File: src/rtl/sync_test_sequencer.sv
// Run controller for the CDC synchronizer test datapath: walks enabled channels,
// drives a rotated word plus stimulus pulses, waits, samples obs and tallies mismatches.
module sync_test_sequencer #(
  parameter int N     = 8,
  parameter int CNT_W = 8,
  parameter int ERR_W = 8
) (
  input  logic             clk,
  input  logic             rst,
  input  logic             start,
  input  logic             abort,
  input  logic [4:0]       ch_mask,
  input  logic [CNT_W-1:0] settle,
  input  logic [N-1:0]     pattern,
  input  logic [N-1:0]     obs,
  output logic [2:0]       sel,
  output logic [N-1:0]     data_drv,
  output logic             trigger,
  output logic             stb,
  output logic             pulse_in,
  output logic             busy,
  output logic             done,
  output logic [4:0]       err_map,
  output logic [ERR_W-1:0] err_cnt,
  output logic [N-1:0]     last_obs
);
  typedef enum logic [2:0] {S_IDLE, S_LOAD, S_WAIT, S_SAMPLE, S_NEXT, S_DONE} state_t;

  state_t           state;
  logic             start_q;
  logic [4:0]       mask_r;
  logic [CNT_W-1:0] settle_r, cnt;
  logic [N-1:0]     pattern_r;
  logic [2:0]       ch;

  // Returns {found, index} of the lowest set bit of m at or above 'from'.
  function automatic logic [3:0] find_ch(input logic [4:0] m, input int from);
    logic [3:0] r;
    r = '0;
    for (int k = 4; k >= 0; k--)
      if (m[k] && k >= from) r = {1'b1, 3'(k)};
    return r;
  endfunction

  function automatic logic [N-1:0] rotl(input logic [N-1:0] p, input logic [2:0] s);
    logic [N-1:0] r;
    r = '0;
    for (int i = 0; i < N; i++) r[(i + int'(s)) % N] = p[i];
    return r;
  endfunction

  // Channel/word for the next LOAD: straight from the inputs on the start edge,
  // from the captured run settings afterwards.
  logic [3:0]   pick;
  logic [N-1:0] ld_word;
  always_comb begin
    pick    = '0;
    ld_word = '0;
    if (state == S_IDLE) begin
      pick    = find_ch(ch_mask, 0);
      ld_word = rotl(pattern, pick[2:0]);
    end else begin
      pick    = find_ch(mask_r, int'(ch) + 1);
      ld_word = rotl(pattern_r, pick[2:0]);
    end
  end

  always_ff @(posedge clk) begin
    if (rst) begin
      state     <= S_IDLE;
      start_q   <= 1'b0;
      mask_r    <= '0;
      settle_r  <= '0;
      pattern_r <= '0;
      cnt       <= '0;
      ch        <= '0;
      sel       <= '0;
      data_drv  <= '0;
      trigger   <= 1'b0;
      stb       <= 1'b0;
      pulse_in  <= 1'b0;
      busy      <= 1'b0;
      done      <= 1'b0;
      err_map   <= '0;
      err_cnt   <= '0;
      last_obs  <= '0;
    end else begin
      start_q  <= start;
      trigger  <= 1'b0;
      stb      <= 1'b0;
      pulse_in <= 1'b0;
      if (abort && state != S_IDLE) begin
        state <= S_DONE;
        busy  <= 1'b0;
        done  <= 1'b1;
      end else begin
        case (state)
          S_IDLE: if (start && !start_q) begin
            err_map   <= '0;
            err_cnt   <= '0;
            mask_r    <= ch_mask;
            settle_r  <= settle;
            pattern_r <= pattern;
            if (pick[3]) begin
              ch       <= pick[2:0];
              sel      <= pick[2:0];
              data_drv <= ld_word;
              trigger  <= 1'b1;
              stb      <= (pick[2:0] == 3'd3);
              pulse_in <= (pick[2:0] == 3'd4);
              busy     <= 1'b1;
              state    <= S_LOAD;
            end else begin
              done  <= 1'b1;
              state <= S_DONE;
            end
          end
          S_LOAD: begin
            cnt   <= (settle_r == '0) ? CNT_W'(1) : settle_r;
            state <= S_WAIT;
          end
          S_WAIT: begin
            if (cnt <= CNT_W'(1)) state <= S_SAMPLE;
            else                  cnt   <= cnt - CNT_W'(1);
          end
          S_SAMPLE: begin
            last_obs <= obs;
            if (obs != data_drv) begin
              err_map[ch] <= 1'b1;
              if (err_cnt != '1) err_cnt <= err_cnt + ERR_W'(1);
            end
            state <= S_NEXT;
          end
          S_NEXT: begin
            if (pick[3]) begin
              ch       <= pick[2:0];
              sel      <= pick[2:0];
              data_drv <= ld_word;
              trigger  <= 1'b1;
              stb      <= (pick[2:0] == 3'd3);
              pulse_in <= (pick[2:0] == 3'd4);
              state    <= S_LOAD;
            end else begin
              busy  <= 1'b0;
              done  <= 1'b1;
              state <= S_DONE;
            end
          end
          S_DONE: if (!start) begin
            done  <= 1'b0;
            state <= S_IDLE;
          end
          default: state <= S_IDLE;
        endcase
      end
    end
  end
endmodule
File: config.mk
export PLATFORM = asap7
export DESIGN_NAME = sync_test_sequencer
export DESIGN_NICKNAME = d
export VERILOG_FILES = /design/src/rtl/sync_test_sequencer.sv
export SDC_FILE = /design/constraint.sdc
export NUM_CORES = 1
export LEC_CHECK = 0
export BUFFER_PORTS_ARGS = -buffer_cell BUFx2_ASAP7_75t_R
export CAP_MARGIN = 40
export CORE_AREA = 1 1 13.6 13.8
export CORNER = TC
export CTS_CLUSTER_DIAMETER = 20
export DETAILED_ROUTE_END_ITERATION = 10
export DIE_AREA = 0 0 14.6 14.8
export PLACE_DENSITY = 0.58
export SETUP_SLACK_MARGIN = 10.0
export SLEW_MARGIN = 20
export SYNTH_ARGS = -nofsm -noshare
export SYNTH_HDL_FRONTEND = slang
export SYNTH_SLANG_ARGS = --single-unit
File: constraint.sdc
# times in ps, capacitances in fF
create_clock -name clk -period 420 [get_ports clk]
set_input_delay 63 -clock clk [delete_from_list [all_inputs] [get_ports clk]]
set_output_delay 63 -clock clk [all_outputs]
set_load 2 [all_outputs]
==> flow_summary.toml, run 1 <==
[clock_network]
ctsResizeCount = 0
htreeDepth = 3
cts_hold_buf = 0
clock-sinks = 69
cts-buffers-inserted = 9
clk_pin_slew_ps = 23
clock_latency_ps = 63
cts_buffer_depth = 2
cts_tree = "built"
cts_root_buf = "BUFx4"
cts_setup_buffers = 0

[global_routing]
overflow = 0
grt_max_degree = 31
use_m3_pct = 15.3
grt.m4_usage_pct = 2.05
m2_usage_pct = 18.8
grt_pass1_wl_um = 2200
first_global_vias = 4433
grt_usage_pct = 8.01
grt.busiest_layer = "M2"

[timing]
clock_skew_ps = 4.22
timing.final.hold_violations = 0
max_freq_mhz = 2960
setup_ws_ps = 81.7
worst_pin_slew_ps = 147
period_needed_ps = 338
slew_headroom_pct = 54.0
final.setup.tns_ps = 0
finalSetupViolCount = 0
grt_setup_unrepaired = "no"
final.period_utilization_pct = 80.5
slew_viol_final = 0

[final_layout]
syn2layout_area_growth_pct = 13.1
stdcell_count = 657
drive_above_1_share_pct = 39.4
antenna_cells = 0
fin_nets = 591
post-route-util_pct = 44.1

[pwr]
p_leak_nw = 61.8
pwr_density_cell_nw_per_um2 = 11800
peakVddDrop_uv = 2500

[critical_path]
r2r-end = "data_drv[6]$_SDFFE_PP0P_"
cp-end-kind = "flop"
r2r_slack_ps = 82
critPathKind = "reg -> reg"
worst-path-max-fanout = 14
startpoint_type = "flop"
cp.required_ps = 471
reg2regPathDepth = 6
rr_startpoint = "sel[1]$_SDFFE_PP0P_"
arrival_ps = 389

[die]
io_pins = 70
core_area_sq_um = 159
die_w_um = 14.6
initial_core_util_pct = 39.0
dieHeight_um = 14.8
die_area_sq_um = 216
std_cell_rows = 47

[place]
place.gp.congestion = 0.557
place_hpwl_um = 1070
post-place-ws_ps = 80.2
dp_cells = 641
port_buffers = 69

[synth]
syn_area_sq_um = 62.0
synth_cells = 501
synth_xor_area_share_pct = 1.29
synth_compound_area_share_pct = 30.8
synth_seq_area_share_pct = 32.5
synthArstFlopShare_pct = 0
synth_comb_area_leader = "compound AO/OA/AOI/OAI gates"
ys_warn_count = 1
synthSimpleGateAreaFrac_pct = 26.4
synthAdderAreaFrac_pct = 0
synth.distinct_cells = 48
avgSynthCellArea_sq_um = 0.124
synth_ff_type = "DFFHQNx1"
syn_nets = 534
synth-seq-cells = 69

[routing]
drt_wl_total_um = 1380
vias_per_cell = 7.27
via_count = 4777
drt-wirelength-per-cell_um = 2.10
drt-initial-drc-count = 161
ant_nets = 0
drc = 0
firstDrtPassIters = 4

[min_path]
hold-path-endpoint = "settle_r[2]$_SDFFE_PP0P_"
hold_depth = 2
hold_path.class = "in -> reg"
hp-start = "settle[2]"

[status]
status = "finished clean"

[job]
max_cap_viol_count = 0
synthesized netlist by cell type (3+ instances only):
cell type	n	share of area, %
DFFHQNx1	69	32
INVx1	61	4.3
OA211x2	44	8.3
NAND2x1	38	5.4
BUFx2	26	3.1
AND2x2	24	3.4
OR2x2	23	3.2
AO21x1	22	3.1
NOR2x1	19	2.7
AND3x1	18	2.5
OR3x1	18	2.5
OAI21x1	16	3.0
AO32x1	15	2.8
AOI21x1	13	2.4
AO22x1	11	2.3
OR4x1	11	1.8
AND4x1	9	1.5
OA21x2	9	1.5
OA22x2	5	1.2
AOI221x1	4	1.3
OR5x1	4	0.75
XNOR2x2	4	1.0
AND5x1	3	0.56
AO221x1	3	0.71
BUFx6f	3	0.71
OA222x2	3	0.85
report_power, final:
group          internal (mW)  switching, mW  leakage [nW]
Combinational          0.172          0.189          43.5
Clock                  0.103         0.0699          3.05
Sequential             0.255         0.0389          15.3
Total                  0.530          0.298          61.8
critical path, cell delays in order, from the launching register on:
cell      delay (ps)
DFFHQNx1          82
NAND2x1           39
INVx2             14
AOI211x1          59
AO21x2            70
NAND2x1           20
AND4x2            36
sequential cells by signal (all words and copies together) (netlist names), 3 cells and up:
name,cells
cnt,8
data_drv,8
err_cnt,8
last_obs,8
pattern_r,8
settle_r,8
err_map,5
mask_r,4
sel,3
state,3
final cells by class:
cell class | count | area [sq um]
multi-input combinational | 337 | 36.3
tap | 94 | 2.74
sequential | 69 | 20.1
fill | 847 | 88.9
clock buffer | 16 | 2.27
inverter | 63 | 2.80
timing repair buffer | 78 | 5.88
cells in the final DEF (no fill, tap or decap), types with 8 or more instances in the layout:
cell,synthesis,final
OA21x2,9,9
OR2x2,23,23
NAND2x1,38,38
AND3x1,18,18
OR4x1,11,11
AO32x1,15,15
INVx1,61,61
AND4x1,9,9
DFFHQNx1,69,69
BUFx2,26,70
BUFx3,2,8
BUFx4,0,9
NOR2x1,19,19
OA211x2,44,44
OAI21x1,16,16
AND2x2,24,24
OR3x1,18,18
AOI21x1,13,13
AO21x1,22,22
AO22x1,11,11
through the flow:
stage / hold WS (ps) / instance area, sq um / power (mW)
2_1_floorplan: 51.9 / 62.0 / 0.613
5_1_grt: 24.2 / 70.1 / 0.858
4_1_cts: 27.0 / 70.1 / 0.829
3_3_place_gp: 52.8 / 67.8 / 0.662
6_report: 28.1 / 70.1 / 0.828
3_5_place_dp: 53.7 / 67.8 / 0.663
metal layers:
metal | routed length, um | vias up | share of wire (%)
M3 | 639 | 253 | 46
M7 | 0 | - | 0
M6 | 0 | 0 | 0
M1 | - | 1912 | -
M5 | 44 | 0 | 3.2
M4 | 113 | 40 | 8.2
M2 | 583 | 2572 | 42
worst max path at each step:
stage                     cells past startpoint  slack [ps]                       end                 from
after detailed placement                      7          80   err_cnt[5]$_SDFFE_PP0P_                abort
after CTS                                     6          85  data_drv[6]$_SDFFE_PP0P_  sel[1]$_SDFFE_PP0P_
after floorplan                               7         111  data_drv[6]$_SDFFE_PP0P_  sel[0]$_SDFFE_PP0P_
after global routing                          6          70  data_drv[6]$_SDFFE_PP0P_  sel[1]$_SDFFE_PP0P_
final                                         6          82  data_drv[6]$_SDFFE_PP0P_  sel[1]$_SDFFE_PP0P_
after global placement                        7          87   err_cnt[5]$_SDFFE_PP0P_                abort
cells by family after synthesis:
| family | Yosys count |
|---|---|
| AND/OR/NAND/NOR | 176 |
| buffers and inverters | 95 |
| flip-flops | 69 |
| AO/OA/AOI/OAI | 156 |
| XOR/XNOR | 5 |
Power figures use the tool's default switching activity.
==> run 2: changes to the inputs <==
Settings changed: ABC_AREA from default to 1, CORE_AREA 1 1 13.6 13.8 to 1 1 14.3 14.5, DIE_AREA 0 0 14.6 14.8 to 0 0 15.3 15.5, PLACE_DENSITY 0.58 to 0.6.
Clock period 420 ps to 280 ps, I/O delays scaled along.
==> flow_summary.toml, run 2 <==
[status]
status = "finished clean"

[timing]
final.period_utilization_pct = 98.6
finalSetupViolCount = 0
grt_setup_unrepaired = "yes"
worst_pin_slew_ps = 106
max_freq_mhz = 3620
period_needed_ps = 276
clock_skew_ps = 4.33
slew_headroom_pct = 66.8
timing.final.hold_violations = 0
slew_viol_final = 0

[critical_path]
rr_startpoint = "state[0]$_SDFFE_PP0P_"
arrival_ps = 328
critPathKind = "reg -> reg"
crit_path_top_delay_cell = "DFFHQNx1"
critPathBufInv = 2
max_stage_delay_ps = 70
worst-path-max-fanout = 7
path_cells = "NAND2x2 > NOR2x2 > AND2x4 > INVx4 > AND2x4 > AOI21x1 > BUFx3 > NAND2x2 > OAI21x1 > NOR2x1"
cp.required_ps = 332
cp-end-kind = "flop"
startpoint = "state[0]$_SDFFE_PP0P_"
startpoint_type = "flop"
path_delay_family = "simple AND/OR/NAND/NOR gates"

[final_layout]
n_fill_cell = 919
seqCellArea_sq_um = 20.2
syn2layout_area_growth_pct = 23.0
stdcell_count = 818
final_cell_mix = "INVx1, BUFx2, DFFHQNx1, NAND2x1, BUFx3"
antenna_cells = 0
fin_nets = 748
multi_input_area_sq_um = 43.1
final_common_cell = "INVx1"
drive_above_1_share_pct = 40.6

[synth]
synth_cells = 580
netlist_top_cells_count = "INVx1, DFFHQNx1, NAND2x1"
synthArstFlopShare_pct = 0
synth.distinct_cells = 35
syn_area_sq_um = 69.4
synth.largest_area_cell = "DFFHQNx1"
synth_ff_type = "DFFHQNx1"
syn_nets = 613
ys_warn_count = 1
yosysMostFrequentCell = "INVx1"
netlist.area_leader.share_pct = 29.0
synth_seq_area_share_pct = 29.0
synth-seq-cells = 69
avgSynthCellArea_sq_um = 0.120
ys_top_cells_by_area = "DFFHQNx1, AOI21x1, NAND2x1"

[clock_network]
cts-buffers-inserted = 9
clk_pin_slew_ps = 24
cts_tree = "built"
htreeDepth = 3
clock_latency_ps = 65
clock-sinks = 69
cts_buffer_depth = 2
cts_root_buf = "BUFx4"

[place]
port_buffers = 69
dp_cells = 783
place_hpwl_um = 1180
place.gp.congestion = 0.562

[job]
max_cap_viol_count = 0

[routing]
drc = 0
firstDrtPassIters = 3
via_count = 5122
vias_per_cell = 6.26
ant_nets = 0
drt-wirelength-per-cell_um = 1.80
drt-initial-drc-count = 91
drt_wl_total_um = 1470

[global_routing]
grt_usage_pct = 7.91
grt_pass1_wl_um = 2390
grt_max_degree = 43
overflow = 0
first_global_vias = 5000

[min_path]
hp-start = "rst"
hold_path.class = "in -> reg"

[pwr]
p_leak_nw = 80.7
peakVddDrop_uv = 4230
pwr_density_cell_nw_per_um2 = 18900
power_mw = 1.61

[die]
core_area_sq_um = 175
die_w_um = 15.3
io_pins = 70
dieHeight_um = 15.5
std_cell_rows = 49
die_area_sq_um = 237
initial_core_util_pct = 39.7
run 2: cell count changes in the layout (fill, tap and decap cells not counted), sizes merged, moves of 23 or more:
cell and delta:
NOR2 +32, NAND3 +23, OA211 -32, OA21 +37, BUF +68, AOI21 +39
OR2 -25, NAND2 +34, INV +34
run 2: final timing paths:
path                            cells after the start                 endpoint  slack, ps
worst min register to register                      1  err_cnt[7]$_SDFFE_PP0P_         53
worst min-delay path                                2      cnt[6]$_SDFFE_PP0P_          7
worst max-delay path                               10  err_cnt[6]$_SDFFE_PP0P_          4
worst max register to register                     10  err_cnt[6]$_SDFFE_PP0P_          4
run 2: final cells by class:
cell class / count / area share (%)
multi-input combinational: 392 / 50.5
sequential: 69 / 23.6
timing repair buffer: 148 / 14.6
inverter: 95 / 5.21
tap: 98 / 3.35
clock buffer: 14 / 2.54
clock inverter: 2 / 0.205
run 2: stage by stage:
step	area [sq um]	setup WS, ps	utilization, %	hold slack (ps)	TNS, ps
detailed placement	80.9	-2.02	46.2	53.6	-8.31
CTS	84.3	4.51	48.2	0.911	0
global placement	80.9	-0.294	46.2	53.2	-0.403
finish	85.4	3.84	48.8	7.27	0
floorplan	69.6	-4.75	-	49.1	-21.8
global route	85.4	-4.42	48.8	2.23	-33.3
run 2: repair_timing:
item	in CTS	in global routing
endpoints found under the setup margin	23	32
setup buffers	2	7
pin swaps	5	11
endpoints found under the hold margin	9	1
cloned	1	0
gates resized for setup	7	11
hold buffers	9	1
run 2: worst reg2reg max path: stages, from the launching register on:
cell,delay [ps]
DFFHQNx1,70
NAND2x2,23
NOR2x2,22
AND2x4,28
INVx4,8
AND2x4,18
AOI21x1,23
BUFx3,34
NAND2x2,15
OAI21x1,12
NOR2x1,12
run 2: kinds of logic after synthesis:
kind of cell / synth area share (%)
and+or+nand+nor: 30.0
AOI/OAI and AO/OA: 28.8
buffers and inverters: 9.41
DFF: 29.0
xor gates and xnor gates: 2.77
run 2: power breakdown:
part           total [mW]  leakage, nW  internal, mW  switching [mW]
sequential          0.461         15.5         0.400          0.0614
combinational       0.884         62.0         0.405           0.480
clock               0.268         3.22         0.156           0.112
total                1.61         80.7         0.961           0.652
run 2: metal layers:
| metal | up-vias | track usage (%) | wire length (um) |
|---|---|---|---|
| M1 | 2155 | - | - |
| M2 | 2710 | 17.6 | 590 |
| M3 | 203 | 16.2 | 739 |
| M4 | 54 | 2.13 | 83 |
| M5 | 0 | 2.53 | 58 |
| M6 | 0 | 0 | 0 |
| M7 | - | 0 | 0 |
==> run 3: changes to the inputs <==
Settings changed: HOLD_SLACK_MARGIN from default to 6.0, PLACE_DENSITY 0.6 to 0.58, SETUP_SLACK_MARGIN 10.0 to 5.0.
Clock period 280 ps to 270 ps, I/O delays scaled along.
==> flow_summary.toml, run 3 (synthesis gave the netlist of run 2 again) <==
[status]
status = "finished with violations"
violations = "negative setup slack"

[timing]
period_needed_ps = 272
setup_ws_ps = -2.45
hold-worst-slack_ps = 12.7
timing.final.hold_violations = 0
max_freq_mhz = 3670
grt_setup_unrepaired = "yes"
final.setup.tns_ps = -7.53
clock_skew_ps = 4.73
finalSetupViolCount = 7
slew_viol_final = 0
worst_pin_slew_ps = 86.1
slew_headroom_pct = 73.1
final.period_utilization_pct = 101

[clock_network]
cts-buffers-inserted = 9
clock-sinks = 69
clock_latency_ps = 65
htreeDepth = 3
cts_buffer_depth = 2
cts_tree = "built"
clk_pin_slew_ps = 24
cts_root_buf = "BUFx4"

[routing]
drt-initial-drc-count = 122
drt_wl_total_um = 1510
via_count = 5388
drc = 0
wl_m2_um = 641
drt-wirelength-per-cell_um = 1.74
wl_m4_um = 114
top_layer_used = "M5"
firstDrtPassIters = 2
dr_wl_m3_um = 714
ant_nets = 0
vias_per_cell = 6.21

[final_layout]
antenna_cells = 0
syn2layout_area_growth_pct = 28.7
final_cell_mix = "BUFx2, BUFx3, INVx1, DFFHQNx1, NAND2x1"
drive_above_1_share_pct = 44.5
final_common_cell = "BUFx2"
fin_nets = 798
finish.instance_area_sq_um = 89.3

[global_routing]
grt_usage_pct = 8.04
first_global_vias = 5040
grt_pass1_wl_um = 2430
grt_max_degree = 25
overflow = 0

[place]
placed_cell_area_sq_um = 83.0
port_buffers = 69
place.gp.congestion = 0.568
place_hpwl_um = 1210

[die]
core_area_sq_um = 175
die_w_um = 15.3
dieHeight_um = 15.5
initial_core_util_pct = 39.7
die_area_sq_um = 237
io_pins = 70
std_cell_rows = 49

[critical_path]
critPathKind = "reg -> reg"
cp.required_ps = 322
path_cells = "NAND2x2 > NOR2x2 > BUFx6f > NOR3x2 > BUFx3 > OAI21x1 > NAND3x1 > AOI21x1 > NOR2x1"
cp-end-kind = "flop"
arrival_ps = 324
worst-path-max-fanout = 5
critPathBufInv = 2
path_delay_family = "simple AND/OR/NAND/NOR gates"
startpoint_type = "flop"
max_stage_delay_ps = 80
crit_path_top_delay_cell = "DFFHQNx2"

[pwr]
p_leak_nw = 86.7
peakVddDrop_uv = 4380
pwr_density_cell_nw_per_um2 = 19100

[min_path]
hold_path.class = "in -> reg"

[job]
max_cap_viol_count = 0
[run 3: final timing paths]
check	from	endpoint	slack, ps	depth (start not counted)
max	sel[2]$_SDFFE_PP0P_	data_drv[7]$_SDFFE_PP0P_	-2	9
min	settle[1]	settle_r[1]$_SDFFE_PP0P_	13	3
max reg2reg	sel[2]$_SDFFE_PP0P_	data_drv[7]$_SDFFE_PP0P_	-2	9
min reg2reg	done$_SDFFE_PP0P_	done$_SDFFE_PP0P_	53	1
[run 3: area by class of cell]
| type | count | area, sq um |
|---|---|---|
| Sequential cell | 69 | 20.1 |
| Clock buffer | 12 | 1.40 |
| Multi-Input combinational cell | 393 | 43.4 |
| Timing Repair Buffer | 197 | 16.7 |
| Inverter | 95 | 4.48 |
| Clock inverter | 4 | 0.350 |
| Fill cell | 972 | 85.7 |
| Tap cell | 98 | 2.86 |
[run 3: worst reg2reg max path: cells and delay by family, from the launching register on]
kind / cells / stage delay [ps]
AND/OR/NAND/NOR: 5 / 99
flip-flops: 1 / 80
buffers and inverters: 2 / 51
AO/OA/AOI/OAI: 2 / 30
[run 3: power breakdown]
group / total [mW] / internal (mW) / switching, mW
registers: 0.474 / 0.414 / 0.0594
clock network: 0.218 / 0.102 / 0.116
logic: 1.02 / 0.488 / 0.528
[run 3: through the flow]
stage / power [mW] / util, % / setup WS, ps / instances
after CTS: 1.67 / 49.7 / 0.182 / 846
after detailed placement: 1.42 / 47.4 / -7.28 / 804
final: 1.71 / 51.0 / -2.45 / 868
after global placement: 1.41 / 47.4 / -1.71 / 804
after global routing: 1.77 / 51.0 / -11.6 / 868
after floorplan: 1.16 / - / -14.8 / 580
[run 3: routing by layer]
| layer | global-route usage [%] | vias to the layer above |
|---|---|---|
| M1 | - | 2256 |
| M5 | 2.22 | 0 |
| M6 | 0 | 0 |
| M7 | 0 | - |
| M2 | 18.8 | 2887 |
| M3 | 15.6 | 211 |
| M4 | 2.60 | 34 |
[run 3: repair_timing]
item,CTS,global route
pin swaps,17,16
resized for setup,8,13
setup buffers,11,7
hold buffers,13,14
gates cloned,2,1
endpoints found under the hold margin,14,14
setup endpoints to repair,23,34
